===== config.mk =====
export PLATFORM = asap7
export DESIGN_NAME = fir_coeff_pair_loader
export DESIGN_NICKNAME = d
export VERILOG_FILES = /design/src/rtl/fir_coeff_pkg.sv /design/src/rtl/fir_coeff_pair_loader_word_stability_qualifier.sv /design/src/rtl/fir_coeff_pair_loader.sv
export SDC_FILE = /design/constraint.sdc
export NUM_CORES = 1
export LEC_CHECK = 0
export BUFFER_PORTS_ARGS = -buffer_cell BUFx3_ASAP7_75t_R
export CAP_MARGIN = 25
export CORE_AREA = 2 2 15.6 15.8
export CORNER = TC
export CTS_CLUSTER_SIZE = 10
export DETAILED_ROUTE_END_ITERATION = 7
export DIE_AREA = 0 0 17.6 17.8
export PLACE_DENSITY = 0.71
export SETUP_SLACK_MARGIN = 10.0
export SLEW_MARGIN = 10
export SYNTH_ARGS = -nofsm -noshare
export SYNTH_HDL_FRONTEND = slang
export SYNTH_SLANG_ARGS = --single-unit

===== constraint.sdc =====
# times in ps, capacitances in fF
create_clock -name user_clk -period 875 [get_ports user_clk]
set_input_delay 43.75 -clock user_clk [delete_from_list [all_inputs] [get_ports user_clk]]
set_output_delay 43.75 -clock user_clk [all_outputs]
set_load 5 [all_outputs]

===== src/rtl/fir_coeff_pkg.sv =====
// Shared constants, register-word field layout and loader FSM states for the
// b16/b17 FIR coefficient pair loader.
package fir_coeff_pkg;

  localparam int COEF_W = 16;
  localparam int WORD_W = 2 * COEF_W;

  localparam int HI_MSB = 31;
  localparam int HI_LSB = 16;
  localparam int LO_MSB = 15;
  localparam int LO_LSB = 0;

  typedef enum logic [1:0] {
    IDLE    = 2'd0,
    QUALIFY = 2'd1,
    PENDING = 2'd2
  } state_e;

endpackage


===== src/rtl/fir_coeff_pair_loader_word_stability_qualifier.sv =====
// Registers the incoming coefficient word and tracks how long the latest
// candidate has been seen unchanged, flagging stable, changed and reverted.
module word_stability_qualifier
  import fir_coeff_pkg::*;
#(
  parameter int                STABLE_CYCLES = 4,
  parameter logic [WORD_W-1:0] RESET_WORD    = '0
) (
  input  logic              clk,
  input  logic              rst,
  input  logic [WORD_W-1:0] reg_data,
  input  logic [WORD_W-1:0] active,
  input  logic              tracking,
  output logic [WORD_W-1:0] cand,
  output logic              stable,
  output logic              changed,
  output logic              reverted
);

  localparam int              CNT_W   = $clog2(STABLE_CYCLES + 1);
  localparam logic [CNT_W-1:0] CNT_MAX = CNT_W'(STABLE_CYCLES);

  logic [WORD_W-1:0] regw_q, regw_d;
  logic [WORD_W-1:0] cand_q, cand_d;
  logic [CNT_W-1:0]  cnt_q, cnt_d;
  logic              cnt_full;
  logic              load;

  always_ff @(posedge clk) begin
    if (rst) begin
      regw_q <= RESET_WORD;
      cnt_q  <= '0;
    end else begin
      regw_q <= regw_d;
      cnt_q  <= cnt_d;
    end
  end

  always_ff @(posedge clk) begin
    cand_q <= cand_d;
  end

  // A fresh candidate is captured when leaving IDLE or when the word moves
  // again while qualifying/pending; a revert to the applied word holds all.
  always_comb begin
    regw_d   = reg_data;
    reverted = (regw_q == active);
    changed  = (regw_q != cand_q);
    cnt_full = (cnt_q == CNT_MAX);
    stable   = tracking && !reverted && !changed && cnt_full;
    load     = !reverted && (!tracking || changed);
    cand_d   = load ? regw_q : cand_q;
    cnt_d    = cnt_q;
    if (load) begin
      cnt_d = CNT_W'(1);
    end else if (tracking && !reverted && !cnt_full) begin
      cnt_d = cnt_q + CNT_W'(1);
    end
  end

  assign cand = cand_q;

endmodule


===== src/rtl/fir_coeff_pair_loader.sv =====
// Applies a qualified b16/b17 coefficient word to the FIR taps only on a
// frame-sync pulse, reporting pending state, update pulse and update count.
module fir_coeff_pair_loader
  import fir_coeff_pkg::*;
#(
  parameter int                STABLE_CYCLES = 4,
  parameter int                COEF_W        = 16,
  parameter logic [COEF_W-1:0] RESET_COEF_HI = 16'h0000,
  parameter logic [COEF_W-1:0] RESET_COEF_LO = 16'h0000,
  parameter int                COUNT_W       = 16
) (
  input  logic                user_clk,
  input  logic                user_rst,
  input  logic [2*COEF_W-1:0] reg_data,
  input  logic                sync_in,
  output logic [COEF_W-1:0]   coef_b16,
  output logic [COEF_W-1:0]   coef_b17,
  output logic                coef_update,
  output logic                pending,
  output logic [COUNT_W-1:0]  update_count
);

  state_e               state_q, state_d;
  logic [COEF_W-1:0]    coef_hi_q, coef_hi_d;
  logic [COEF_W-1:0]    coef_lo_q, coef_lo_d;
  logic                 update_q, update_d;
  logic [COUNT_W-1:0]   count_q, count_d;

  logic [2*COEF_W-1:0]  active;
  logic [2*COEF_W-1:0]  cand;
  logic                 stable;
  logic                 changed;
  logic                 reverted;
  logic                 tracking;
  logic                 apply;

  // The applied word is exactly the concatenated tap registers.
  assign active   = {coef_hi_q, coef_lo_q};
  assign tracking = (state_q != IDLE);

  word_stability_qualifier #(
    .STABLE_CYCLES(STABLE_CYCLES),
    .RESET_WORD   ({RESET_COEF_HI, RESET_COEF_LO})
  ) u_qual (
    .clk     (user_clk),
    .rst     (user_rst),
    .reg_data(reg_data),
    .active  (active),
    .tracking(tracking),
    .cand    (cand),
    .stable  (stable),
    .changed (changed),
    .reverted(reverted)
  );

  always_ff @(posedge user_clk) begin
    if (user_rst) begin
      state_q <= IDLE;
    end else begin
      state_q <= state_d;
    end
  end

  always_comb begin
    state_d = state_q;
    unique case (state_q)
      IDLE: begin
        if (!reverted) state_d = QUALIFY;
      end
      QUALIFY: begin
        if (reverted)    state_d = IDLE;
        else if (stable) state_d = PENDING;
      end
      PENDING: begin
        if (reverted)     state_d = IDLE;
        else if (changed) state_d = QUALIFY;
        else if (sync_in) state_d = IDLE;
      end
      default: state_d = IDLE;
    endcase
  end

  // A word move in the same cycle as sync_in suppresses the apply.
  always_comb begin
    pending   = (state_q == PENDING);
    apply     = (state_q == PENDING) && stable && sync_in;
    coef_hi_d = apply ? cand[HI_MSB:HI_LSB] : coef_hi_q;
    coef_lo_d = apply ? cand[LO_MSB:LO_LSB] : coef_lo_q;
    update_d  = apply;
    count_d   = apply ? count_q + COUNT_W'(1) : count_q;
  end

  always_ff @(posedge user_clk) begin
    if (user_rst) begin
      coef_hi_q <= RESET_COEF_HI;
      coef_lo_q <= RESET_COEF_LO;
      update_q  <= 1'b0;
      count_q   <= '0;
    end else begin
      coef_hi_q <= coef_hi_d;
      coef_lo_q <= coef_lo_d;
      update_q  <= update_d;
      count_q   <= count_d;
    end
  end

  assign coef_b16     = coef_hi_q;
  assign coef_b17     = coef_lo_q;
  assign coef_update  = update_q;
  assign update_count = count_q;

endmodule


==> results by group, run 1 <==
Hold path
  – Worst hold path type: input port to register
  – Worst Hold End: state_q[0]
  – Hold Startpoint: sync_in
  – Hold depth: 4

Global route
  – Largest net degree at the start of global routing: 54
  – Total track usage: 0.0747
  – First-pass GRT wire length: ~3000 um
  – Global route overflow: 0
  – Vias in the first global route: about 6000

Drt
  – Vias: around 6000
  – Via-to-Cell Ratio: just under 7
  – Drt wl/cell: 2.21 um
  – Routed WL: 1910 um
  – Iter 0 DRT Violations: 182
  – Antenna-violating nets left: 0
  – Detailed-route DRC error count: 0
  – Iteration count of the initial detailed-routing pass: 4

Floorplan
  – CORE AREA: 182 um2
  – Die height: around 18 um
  – Die area: approximately 310 um2
  – Initial core utilization: 0.493
  – # IOs: 85
  – Die W: between 15 and 20 um
  – Cell row count: 50

STA
  – Fin Hold WS: 6.99 ps
  – Fin crit share: 0.588
  – RSZ-0062 raised after global routing: false
  – Tmin final: slightly above 500 ps
  – Final Max Tran Viols: 0
  – Final Skew: about 5.7 ps
  – Fmax: 1940 MHz
  – Final hold vios: 0
  – Worst slew pin tran: approximately 210 ps
  – Max_slew headroom: 0.344
  – Final setup vio count: 0
  – Setup TNS: 0 ps

Placed design
  – Port Buffers: 84
  – Hpwl dp: roughly 1300 um
  – Placer Congestion: about 0.57

Critical path
  – Critical Path AT: between 500 and 600 ps
  – CP Class: register to register
  – FF-to-FF setup slack: between 300 and 400 ps
  – Most Frequent Cell on Critical Path: OR4x1
  – Critical path launch point type: register
  – Slowest CP cell: NAND2x2
  – Crit end category: register
  – Worst r2r dst: update_count[3]
  – Worst path required time: roughly 940 ps
  – Critical-path maximum fanout: 41
  – R2R depth: 6
  – Cell breakdown of the critical path: XOR2x2 -> OR4x1 -> OR4x1 -> OA31x2 -> NAND2x2 -> OA211x2
  – Reg-to-reg startpoint: u_qual.regw_q[1]
  – Largest stage delay, worst path: about 130 ps

Clocking
  – H-Tree Depth: 4
  – Clk slew on worst S/H paths: 15 ps
  – TritonCTS clock tree: built
  – Root buffer cell: BUFx4
  – CTS Buf Count: 17
  – Clk sinks: roughly 120
  – Clk buf depth: 2
  – Clock insertion delay at the later pin of the skew report: 86 ps
  – Post-cts sizing count: 0
  – Post-CTS Setup Bufs: 0

Layout
  – Antenna Cells: 0
  – Layout Nets: 785
  – Layout cell share with drive strength beyond 1: 0.481
  – Area Overhead vs Synth: 20.1%

Logic synthesis
  – Leading area contributor after synthesis: DFFHQNx1
  – Syn. warnings: 1
  – Mapped cell area: 89.9 um2
  – Synthesis-stage register bit count: approximately 120
  – Area contributors post-synth: DFFHQNx1 (38%), XNOR2x2 (11%), AOI211x1 (6.4%), XOR2x2 (5.7%), AND3x1 (5.5%)
  – Cells after Synth: 615
  – Top FF cell, synth: DFFHQNx1
  – Syn Area/Cell: about 0.15 um2
  – Syn nets: 650
  – Yosys top cell area share: 0.383
  – Sequential area share after synthesis: 0.383
  – Asr flop ratio synth: 0
  – Synth cell types: 34
  – Top-count cell post-synth: DFFHQNx1
  – Most frequent cells after synthesis: DFFHQNx1 (118), XNOR2x2 (64), INVx1 (61)

Pwr
  – Pwr dens: 3920 nW/um2
  – Worst VDD drop: approximately 0.0013 V
  – P_leak: 98.4 nW

Outcome
  – Status: complete, no violations

Job
  – # Max-Cap Violations: 0
-- how the worst max path moves through the flow --
stage	endpoint	depth (start not counted)	slack (ps)	startpoint
finish	update_count[3]	6	360	u_qual.regw_q[1]
global route	coef_b16[8]	6	359	u_qual.regw_q[1]
CTS	update_count[3]	6	382	u_qual.regw_q[1]
detailed placement	update_count[4]	6	381	u_qual.regw_q[1]
global placement	update_count[4]	6	388	u_qual.regw_q[1]
floorplan	u_qual.cand[13]	8	547	u_qual.regw_q[13]
-- metrics by stage --
stage	instances	total power [W]	utilization	setup WS [ps]	area, um2
floorplan	615	0.000203	-	547	89.9
global placement	767	0.000209	0.532	388	96.9
detailed placement	767	0.000210	0.532	381	96.9
CTS	863	0.000424	0.593	382	108
global route	863	0.000432	0.593	359	108
finish	863	0.000424	0.593	360	108
-- placed cells by master, fill, tap and decap left out, types with 2 or more instances in the layout --
cell type  count
XNOR2x2       64
OR4x1         17
BUFx2         64
NAND2x1        6
AND4x1        23
AO31x2         6
AO21x2         4
OAI21x1        3
NOR2x1        10
NAND2x2        2
OA211x2        3
OA31x2         4
BUFx3         86
XOR2x2        32
BUFx10        17
OR2x2          7
OR3x1         12
OR5x1          5
OA21x2         2
AOI21x1       34
AO21x1         8
AND3x1        57
INVx3          4
INVx5          3
AND3x2        19
AND2x2        40
AND5x1         7
INVx1         61
DFFHQNx1     118
AOI211x1      33
BUFx24         4
-- state kept, by name, indices dropped and copies added, names as in the netlist --
name,cells
coef_b16,16
coef_b17,16
u_qual.cnt_q,3
u_qual.cand,32
update_count,16
coef_update,1
u_qual.regw_q,32
state_q,2
-- critical path: cells and delay by family, from the launching register on --
family | cells | cell delay, ps
and+or+nand+nor | 3 | 227
xor gates and xnor gates | 1 | 39
AOI/OAI and AO/OA | 2 | 129
DFF | 1 | 72
-- cell families (layout without fill, tap and decap cells) --
kind of cell,after synthesis,in the layout,share of synthesized area
flip-flops,118,118,0.383
buffers and inverters,95,243,0.0683
AO/OA/AOI/OAI,98,98,0.157
XOR/XNOR,96,96,0.171
AND/OR/NAND/NOR,208,208,0.220
-- repair_timing --
item	4_1_cts	5_1_grt
setup endpoints to repair	0	0
hold buffers	64	0
endpoints found under the hold margin	32	0
-- final cells by class --
| cell class | instances | area [um2] |
|---|---|---|
| clock buffer | 23 | 5.44 |
| clock inverter | 9 | 1.04 |
| fill | 883 | 74.2 |
| inverter | 61 | 2.67 |
| multi-input combinational | 402 | 49.4 |
| sequential | 118 | 34.4 |
| tap | 100 | 2.92 |
| timing repair buffer | 150 | 12.2 |
-- power breakdown --
part | internal (W) | total [W] | leakage [nW] | switching, W
registers | 0.000163 | 0.000170 | 26.4 | 0.00000699
logic | 0.0000263 | 0.0000397 | 62.7 | 0.0000134
clock network | 0.000138 | 0.000214 | 9.33 | 0.0000764
-- per-layer routing --
metal,GRT usage,wire length [um],part of all wire,vias up
M1,-,-,-,2386
M2,0.156,727,0.38,3252
M3,0.155,969,0.51,283
M4,0.0319,157,0.082,65
M5,0.0198,53,0.028,0
M6,0,0,0,0
M7,0,0,0,-
Note: power is estimated with default switching activity, not from simulation.
==> inputs of run 2 (changes only) <==
- ABC_AREA: not set -> 1
- CORE_AREA: 2 2 15.6 15.8 -> 2 2 16.6 16.8
- DIE_AREA: 0 0 17.6 17.8 -> 0 0 18.6 18.8
- PLACE_DENSITY: 0.71 -> 0.7
- clock period: 875 -> 520 ps (I/O delays scaled with it)
==> run 2 against run 1 <==
Maximum frequency rose by 28%. Wire length fell by 2.5%. Count of clock-buffer cells in the layout rose by 2. Core utilization fell by 0.56 points. Sequential share of layout area fell by 4.2 points. Highest routed layer unchanged.
==> results by group, run 2 <==
Outcome
  – Status: complete, no violations

Drt
  – Iteration count of the initial detailed-routing pass: 3 (-1)
  – M2 wire length: 776 um (+6.7%)
  – Routed wl M4: 130 um (-17%)
  – Routed WL: 1860 um (-2.5%)
  – Vias: 6628 (+11%)
  – Routed wl M3: 882 um (-9.0%)
  – Antenna-violating nets left: 0 (unchanged)
  – Iter 0 DRT Violations: 58 (-68%)
  – Via-to-Cell Ratio: 6.00 (-14%)
  – Detailed-route DRC error count: 0 (unchanged)
  – Drt wl/cell: 1.68 um (-24%)

Critical path
  – Largest stage delay, worst path: 73 ps (-60 ps)
  – Crit path max-delay family: simple AND/OR/NAND/NOR gates
  – Critical path launch point type: register
  – Slowest CP cell: DFFHQNx1
  – Critical Path AT: 475 ps (-109 ps)
  – CP Class: register to register
  – Worst path required time: 595 ps (-350 ps)
  – R2R depth: 10 (+4)
  – Buf/Inv on CP: 1 (+1)
  – Crit end category: register
  – Path length in cells of the critical path: 10 (+4)
  – Critical-path maximum fanout: 27 (-34%)
  – Cell breakdown of the critical path: XOR2x2 -> NOR2x1 -> NAND2x1 -> NOR2x1 -> NAND2x2 -> NOR2x2 -> AO21x2 -> BUFx3 -> NAND2x1 -> NOR3x1

Clocking
  – Clock insertion delay at the later pin of the skew report: 83 ps (-3 ps)
  – Post-cts sizing count: 0 (unchanged)
  – H-Tree Depth: 4 (unchanged)
  – Root buffer cell: BUFx4
  – Clk sinks: 118 (unchanged)
  – CTS Buf Count: 17 (unchanged)
  – TritonCTS clock tree: built
  – Clk slew on worst S/H paths: 14 ps (about the same)
  – Clk buf depth: 2 (unchanged)

Logic synthesis
  – Top FF cell, synth: DFFHQNx1
  – Syn Area/Cell: 0.129 um2 (-12%)
  – Top-count cell post-synth: NAND2x1
  – Synthesis-stage register bit count: 118 (unchanged)
  – Simple-gate share of the synthesized area: 0.246 (+0.0252)
  – Yosys top cell area share: 0.331 (-0.0517)
  – Post-synthesis adder-cell area fraction: 0 (unchanged)
  – Cells after Synth: 808 (+31%)
  – Synth cell types: 24 (-29%)
  – Syn. warnings: 1 (unchanged)
  – Most frequent cells after synthesis: NAND2x1 (124), DFFHQNx1 (118), NOR2x1 (105)
  – Syn nets: 843 (+30%)
  – Largest family of logic cells by synthesized area: simple AND/OR/NAND/NOR gates
  – Mapped cell area: 104 um2 (+16%)
  – Sequential area share after synthesis: 0.331 (-0.0517)
  – XOR/XNOR Fraction of Synth Area: 0.218 (+0.0469)
  – Post-synthesis compound-gate area fraction: 0.136 (-0.0210)
  – Asr flop ratio synth: 0 (unchanged)
  – Area contributors post-synth: DFFHQNx1 (33%), XOR2x2 (12%), NAND2x1 (10%), XNOR2x2 (9.6%), NOR2x1 (8.8%)
  – Leading area contributor after synthesis: DFFHQNx1

Floorplan
  – Die height: 18.8 um (+5.6%)
  – Die W: 18.6 um (+5.7%)
  – # IOs: 85 (unchanged)
  – Initial core utilization: 0.491 (-0.00250)
  – CORE AREA: 212 um2 (+16%)
  – Die area: 350 um2 (+12%)
  – Cell row count: 54 (+8.0%)

Pwr
  – Part of the power in the clock network: 0.420 (-0.085)
  – Net load switching power: 0.000167 W (+72%)
  – Worst VDD drop: 0.00233 V (+76%)
  – Logic pwr share: 0.151 (+0.057)
  – Pwr dens: 5410 nW/um2 (+38%)
  – P_leak: 112 nW (+14%)
  – Sw Ratio: 0.248 (+0.0198)
  – Reg power frac: 0.428 (+0.027)
  – Int Power: 0.000505 W (+55%)

Global route
  – Global route overflow: 0 (unchanged)
  – Vias in the first global route: 6362 (+8.5%)
  – First-pass GRT wire length: 3020 um (+1.3%)
  – Total track usage: 0.0663 (-0.00837)
  – Largest net degree at the start of global routing: 50 (-7.4%)

STA
  – Final hold vios: 0 (unchanged)
  – Tmin final: 401 ps (-114 ps)
  – Worst slew pin tran: 175 ps (-34.4 ps)
  – Final Max Tran Viols: 0 (unchanged)
  – Setup TNS: 0 ps (unchanged)
  – Fin crit share: 0.770 (+0.182)
  – Final setup vio count: 0 (unchanged)
  – Final Skew: 5.18 ps (-0.472 ps)
  – Fmax: 2500 MHz (+28%)
  – Max_slew headroom: 0.452 (+0.108)
  – RSZ-0062 raised after global routing: false

Layout
  – Final std cells w/o fill: 1105 (+28%)
  – Layout cell share with drive strength beyond 1: 0.413 (-0.0678)
  – Layout Nets: 1019 (+30%)
  – Antenna Cells: 0 (unchanged)
  – Commonest non-fill, non-tap cell in the layout: NAND2x1
  – Area Overhead vs Synth: 19.6%
  – Design Area, Final: 124 um2 (+15%)
  – Final-layout fill cell count: 1142 (+29%)
  – Commonest non-fill, non-tap cells in the layout: NAND2x1 (124), DFFHQNx1 (118), NOR2x1 (105)

Placed design
  – Post-placement cell area: 112 um2 (+16%)
  – Dpl cells: 976 (+27%)
  – Port Buffers: 84 (unchanged)
  – Placer Congestion: 0.539 (-5.9%)
  – Hpwl dp: 1280 um (-4.7%)

Job
  – # Max-Cap Violations: 0 (unchanged)

Hold path
  – Hold depth: 4 (unchanged)
  – Worst hold path type: input port to register
[run 2: changes by cell type after synthesis, sizes merged, moves of 17 or more]
cell | previous run | this run
NAND2 | 8 | 126
AOI21 | 34 | 56
AND3 | 76 | 10
OR4 | 17 | 0
AOI211 | 33 | 0
XOR2 | 32 | 77
NOR2 | 10 | 107
AND4 | 23 | 0
AO21 | 12 | 83
INV | 61 | 90
[run 2: power groups by stage]
| stage | sequential [W] | combinational (W) | clock [W] |
|---|---|---|---|
| finish | 0.000288 | 0.000102 | 0.000283 |
| global route | 0.000288 | 0.000107 | 0.000296 |
| CTS | 0.000288 | 0.000102 | 0.000286 |
| detailed placement | 0.000295 | 0.0000899 | 0 |
| global placement | 0.000295 | 0.0000882 | 0 |
| floorplan | 0.000294 | 0.0000774 | 0 |
[run 2: cell families (layout without fill, tap and decap cells)]
| logic type | after synthesis | in the layout |
|---|---|---|
| simple gates | 286 | 286 |
| compound gates | 141 | 141 |
| xor+xnor | 141 | 141 |
| buf+inv | 122 | 311 |
| flops | 118 | 118 |
[run 2: worst paths after layout]
check                         start          endpoint  slack, ps
setup / recovery  u_qual.regw_q[17]   u_qual.cnt_q[1]        119
hold reg to reg     update_count[2]   update_count[2]         67
hold / removal             user_rst  update_count[15]          6
setup reg to reg  u_qual.regw_q[17]   u_qual.cnt_q[1]        119
[run 2: metal layers]
metal | track usage | up-vias | part of all wire
M1 | - | 2812 | -
M2 | 0.146 | 3544 | 0.42
M3 | 0.133 | 213 | 0.47
M4 | 0.0253 | 59 | 0.070
M5 | 0.0193 | 0 | 0.038
M6 | 0 | 0 | 0
M7 | 0 | - | 0
[run 2: per-stage QoR]
step	utilization	setup slack, ps	power (W)	hold slack, ps
3_5_place_dp	0.531	122	0.000385	48.6
2_1_floorplan	-	198	0.000372	33.0
5_1_grt	0.587	99.5	0.000691	3.13
6_report	0.587	119	0.000672	6.15
4_1_cts	0.587	118	0.000676	3.69
3_3_place_gp	0.528	124	0.000384	48.6
[run 2: layout make-up]
type                            count  area, um2  share of cell area
Timing Repair Buffer              189       15.6               0.126
Clock inverter                      7      0.510             0.00410
Multi-Input combinational cell    568       62.4               0.502
Inverter                           90       3.94              0.0317
Sequential cell                   118       34.4               0.277
Clock buffer                       25       4.30              0.0346
Tap cell                          108       3.15              0.0253
[run 2: worst min-delay path, stage by stage]
cell and delay (ps):
BUFx2 14, BUFx3 16, BUFx3 30, AOI21x1 13
[run 2: what timing repair did]
item | CTS | global route
endpoints found under the hold margin | 41 | 0
setup endpoints to repair | 0 | 0
hold buffers | 97 | 0
setup buffers | 0 | 0
==> inputs of run 3 (changes only) <==
- ABC_AREA: 1 -> 0
- CORE_AREA: 2 2 16.6 16.8 -> 2 2 15.6 15.8
- DIE_AREA: 0 0 18.6 18.8 -> 0 0 17.6 17.8
- PLACE_DENSITY: 0.7 -> 0.71
- clock period: 520 -> 370 ps (I/O delays scaled with it)
==> run 3 against run 2 <==
Core utilization increased by 2.6 points. Sequential power up 40%. Non-clock buffer count rose by 16. Combinational power about the same. Critical endpoint is now update_count[14]. Sequential share of layout area rose by 3.2 points. Flip-flop and latch count is the same. Critical path depth is 4 lower.
==> results by group, run 3 (synthesis gave the netlist of run 1 again) <==
Floorplan
  – Die area: 313 um2 (-10%)
  – Die W: 17.6 um (-5.4%)
  – Cell row count: 50 (-7.4%)
  – # IOs: 85 (unchanged)
  – Initial core utilization: 0.493 (+0.00250)
  – Die height: 17.8 um (-5.3%)
  – CORE AREA: 182 um2 (-14%)

Clocking
  – Clk sinks: 118 (unchanged)
  – Clock insertion delay at the later pin of the skew report: 83 ps (about the same)
  – Clk slew on worst S/H paths: 14 ps (about the same)
  – Root buffer cell: BUFx4
  – H-Tree Depth: 4 (unchanged)
  – CTS Buf Count: 17 (unchanged)
  – TritonCTS clock tree: built
  – Clk buf depth: 2 (unchanged)

Layout
  – Final-layout fill cell count: 868 (-24%)
  – Area occupied by registers: 34.4 um2 (about the same)
  – Layout cell share with drive strength beyond 1: 0.517 (+0.103)
  – Area Overhead vs Synth: 24.2%
  – Multi-input gate area: 49.4 um2 (-21%)
  – Commonest non-fill, non-tap cell in the layout: DFFHQNx1
  – Layout Nets: 840 (-18%)
  – Final std cells w/o fill: 917 (-17%)
  – Antenna Cells: 0 (unchanged)
  – Commonest non-fill, non-tap cells in the layout: DFFHQNx1 (117), BUFx2 (101), BUFx3 (97)

Hold path
  – Worst hold path type: input port to register

Placed design
  – Dpl cells: 783 (-20%)
  – Port Buffers: 84 (unchanged)
  – Hpwl dp: 1400 um (+9.0%)
  – Placer Congestion: 0.566 (+5.1%)

Drt
  – Routed WL: 1950 um (+4.7%)
  – Drt wl/cell: 2.12 um (+26%)
  – M2 wire length: 763 um (-1.7%)
  – Iter 0 DRT Violations: 112 (+93%)
  – Routed wl M4: 167 um (+28%)
  – Iteration count of the initial detailed-routing pass: 2 (-1)
  – Routed wl M3: 961 um (+9.0%)
  – Via-to-Cell Ratio: 6.87 (+15%)
  – Detailed-route DRC error count: 0 (unchanged)
  – Vias: 6303 (-4.9%)
  – Antenna-violating nets left: 0 (unchanged)

STA
  – Fin Hold WS: 3.68 ps (-2.46 ps)
  – Fin crit share: 0.961 (+0.191)
  – Final Skew: 5.11 ps (-0.0727 ps)
  – Fmax: 2810 MHz (+13%)
  – Final Max Tran Viols: 0 (unchanged)
  – Setup TNS: 0 ps (unchanged)
  – Final hold vios: 0 (unchanged)
  – Worst slew pin tran: 186 ps (+10.8 ps)
  – Tmin final: 356 ps (-45.0 ps)
  – RSZ-0062 raised after global routing: false
  – Final setup vio count: 0 (unchanged)
  – Max_slew headroom: 0.418 (-0.0336)

Critical path
  – CP Class: register to register
  – Critical-path maximum fanout: 10 (-63%)
  – Critical Path AT: 430 ps (-45 ps)
  – Crit end category: register
  – Worst path required time: 444 ps (-150 ps)
  – FF-to-FF setup slack: 14 ps (-105 ps)
  – Critical path launch point type: register

Pwr
  – Net load switching power: 0.000205 W (+23%)
  – Worst VDD drop: 0.00339 V (+45%)
  – Pwr dens: 8360 nW/um2 (+55%)
  – Int Power: 0.000728 W (+44%)
  – P_leak: 105 nW (-6.0%)
  – Sw Ratio: 0.220 (-0.0281)
  – Reg power frac: 0.433 (+0.005)
  – Part of the power in the clock network: 0.460 (+0.040)
  – Logic pwr share: 0.108 (-0.043)

Global route
  – Vias in the first global route: 5906 (-7.2%)
  – Largest net degree at the start of global routing: 48 (-4.0%)
  – Total track usage: 0.0753 (+0.00900)
  – Global route overflow: 0 (unchanged)
  – First-pass GRT wire length: 3020 um (+0.20%)

Outcome
  – Status: complete, no violations

Job
  – # Max-Cap Violations: 0 (unchanged)
[run 3: changes by cell type in the layout (fill, tap and decap cells not counted), moves of 33 or more]
cell	change
AND3x1	+47
AO21x1	-64
AOI211x1	+33
NAND2x1	-118
NOR2x1	-95
XOR2x2	-43
[run 3: layout make-up]
type | count | area share
multi-input cells | 402 | 0.442
flip-flops and latches | 118 | 0.308
repair buffers | 205 | 0.152
clock buffers | 26 | 0.0440
well taps | 100 | 0.0261
inverters | 61 | 0.0239
clock inverters | 5 | 0.00326
[run 3: power groups by stage]
stage | Clock [W] | Sequential [W] | Combinational (W)
3_3_place_gp | 0 | 0.000414 | 0.0000820
4_1_cts | 0.000433 | 0.000404 | 0.000100
6_report | 0.000429 | 0.000404 | 0.000100
2_1_floorplan | 0 | 0.000412 | 0.0000681
3_5_place_dp | 0 | 0.000414 | 0.0000827
5_1_grt | 0.000445 | 0.000404 | 0.000104
[run 3: final timing paths]
kind | start | to | cells after the start
setup / recovery | u_qual.regw_q[0] | update_count[14] | 6
setup reg to reg | u_qual.regw_q[0] | update_count[14] | 6
hold / removal | reg_data[29] | u_qual.regw_q[29] | 5
hold reg to reg | u_qual.cand[19] | u_qual.cand[19] | 1
[run 3: per-layer routing]
metal / up-vias / part of all wire / GRT usage
M4: 53 / 0.086 / 0.0278
M1: 2495 / - / -
M6: 0 / 0 / 0
M2: 3419 / 0.39 / 0.168
M5: 0 / 0.028 / 0.0206
M7: - / 0 / 0
M3: 336 / 0.49 / 0.150
[run 3: what timing repair did]
action,in CTS,in global routing
endpoints found under the setup margin,0,33
setup buffers,0,4
gates resized for setup,0,1
hold buffers,97,2
hold endpoints to repair,34,2
[run 3: worst max-delay path, cell delays in order (launching register included)]
cell,delay [ps]
DFFHQNx1,74
XOR2x2,39
OR4x1,38
OR4x1,42
OR4x1,63
OR4x1,49
OA211x2,37
[run 3: metrics by stage]
stage,power [W],area [um2],utilization,setup WS [ps]
5_1_grt,0.000954,112,0.613,10.1
3_5_place_dp,0.000497,98.7,0.542,16.3
4_1_cts,0.000937,111,0.610,10.2
6_report,0.000933,112,0.613,14.4
2_1_floorplan,0.000480,89.9,-,42.2
3_3_place_gp,0.000496,98.7,0.542,21.5
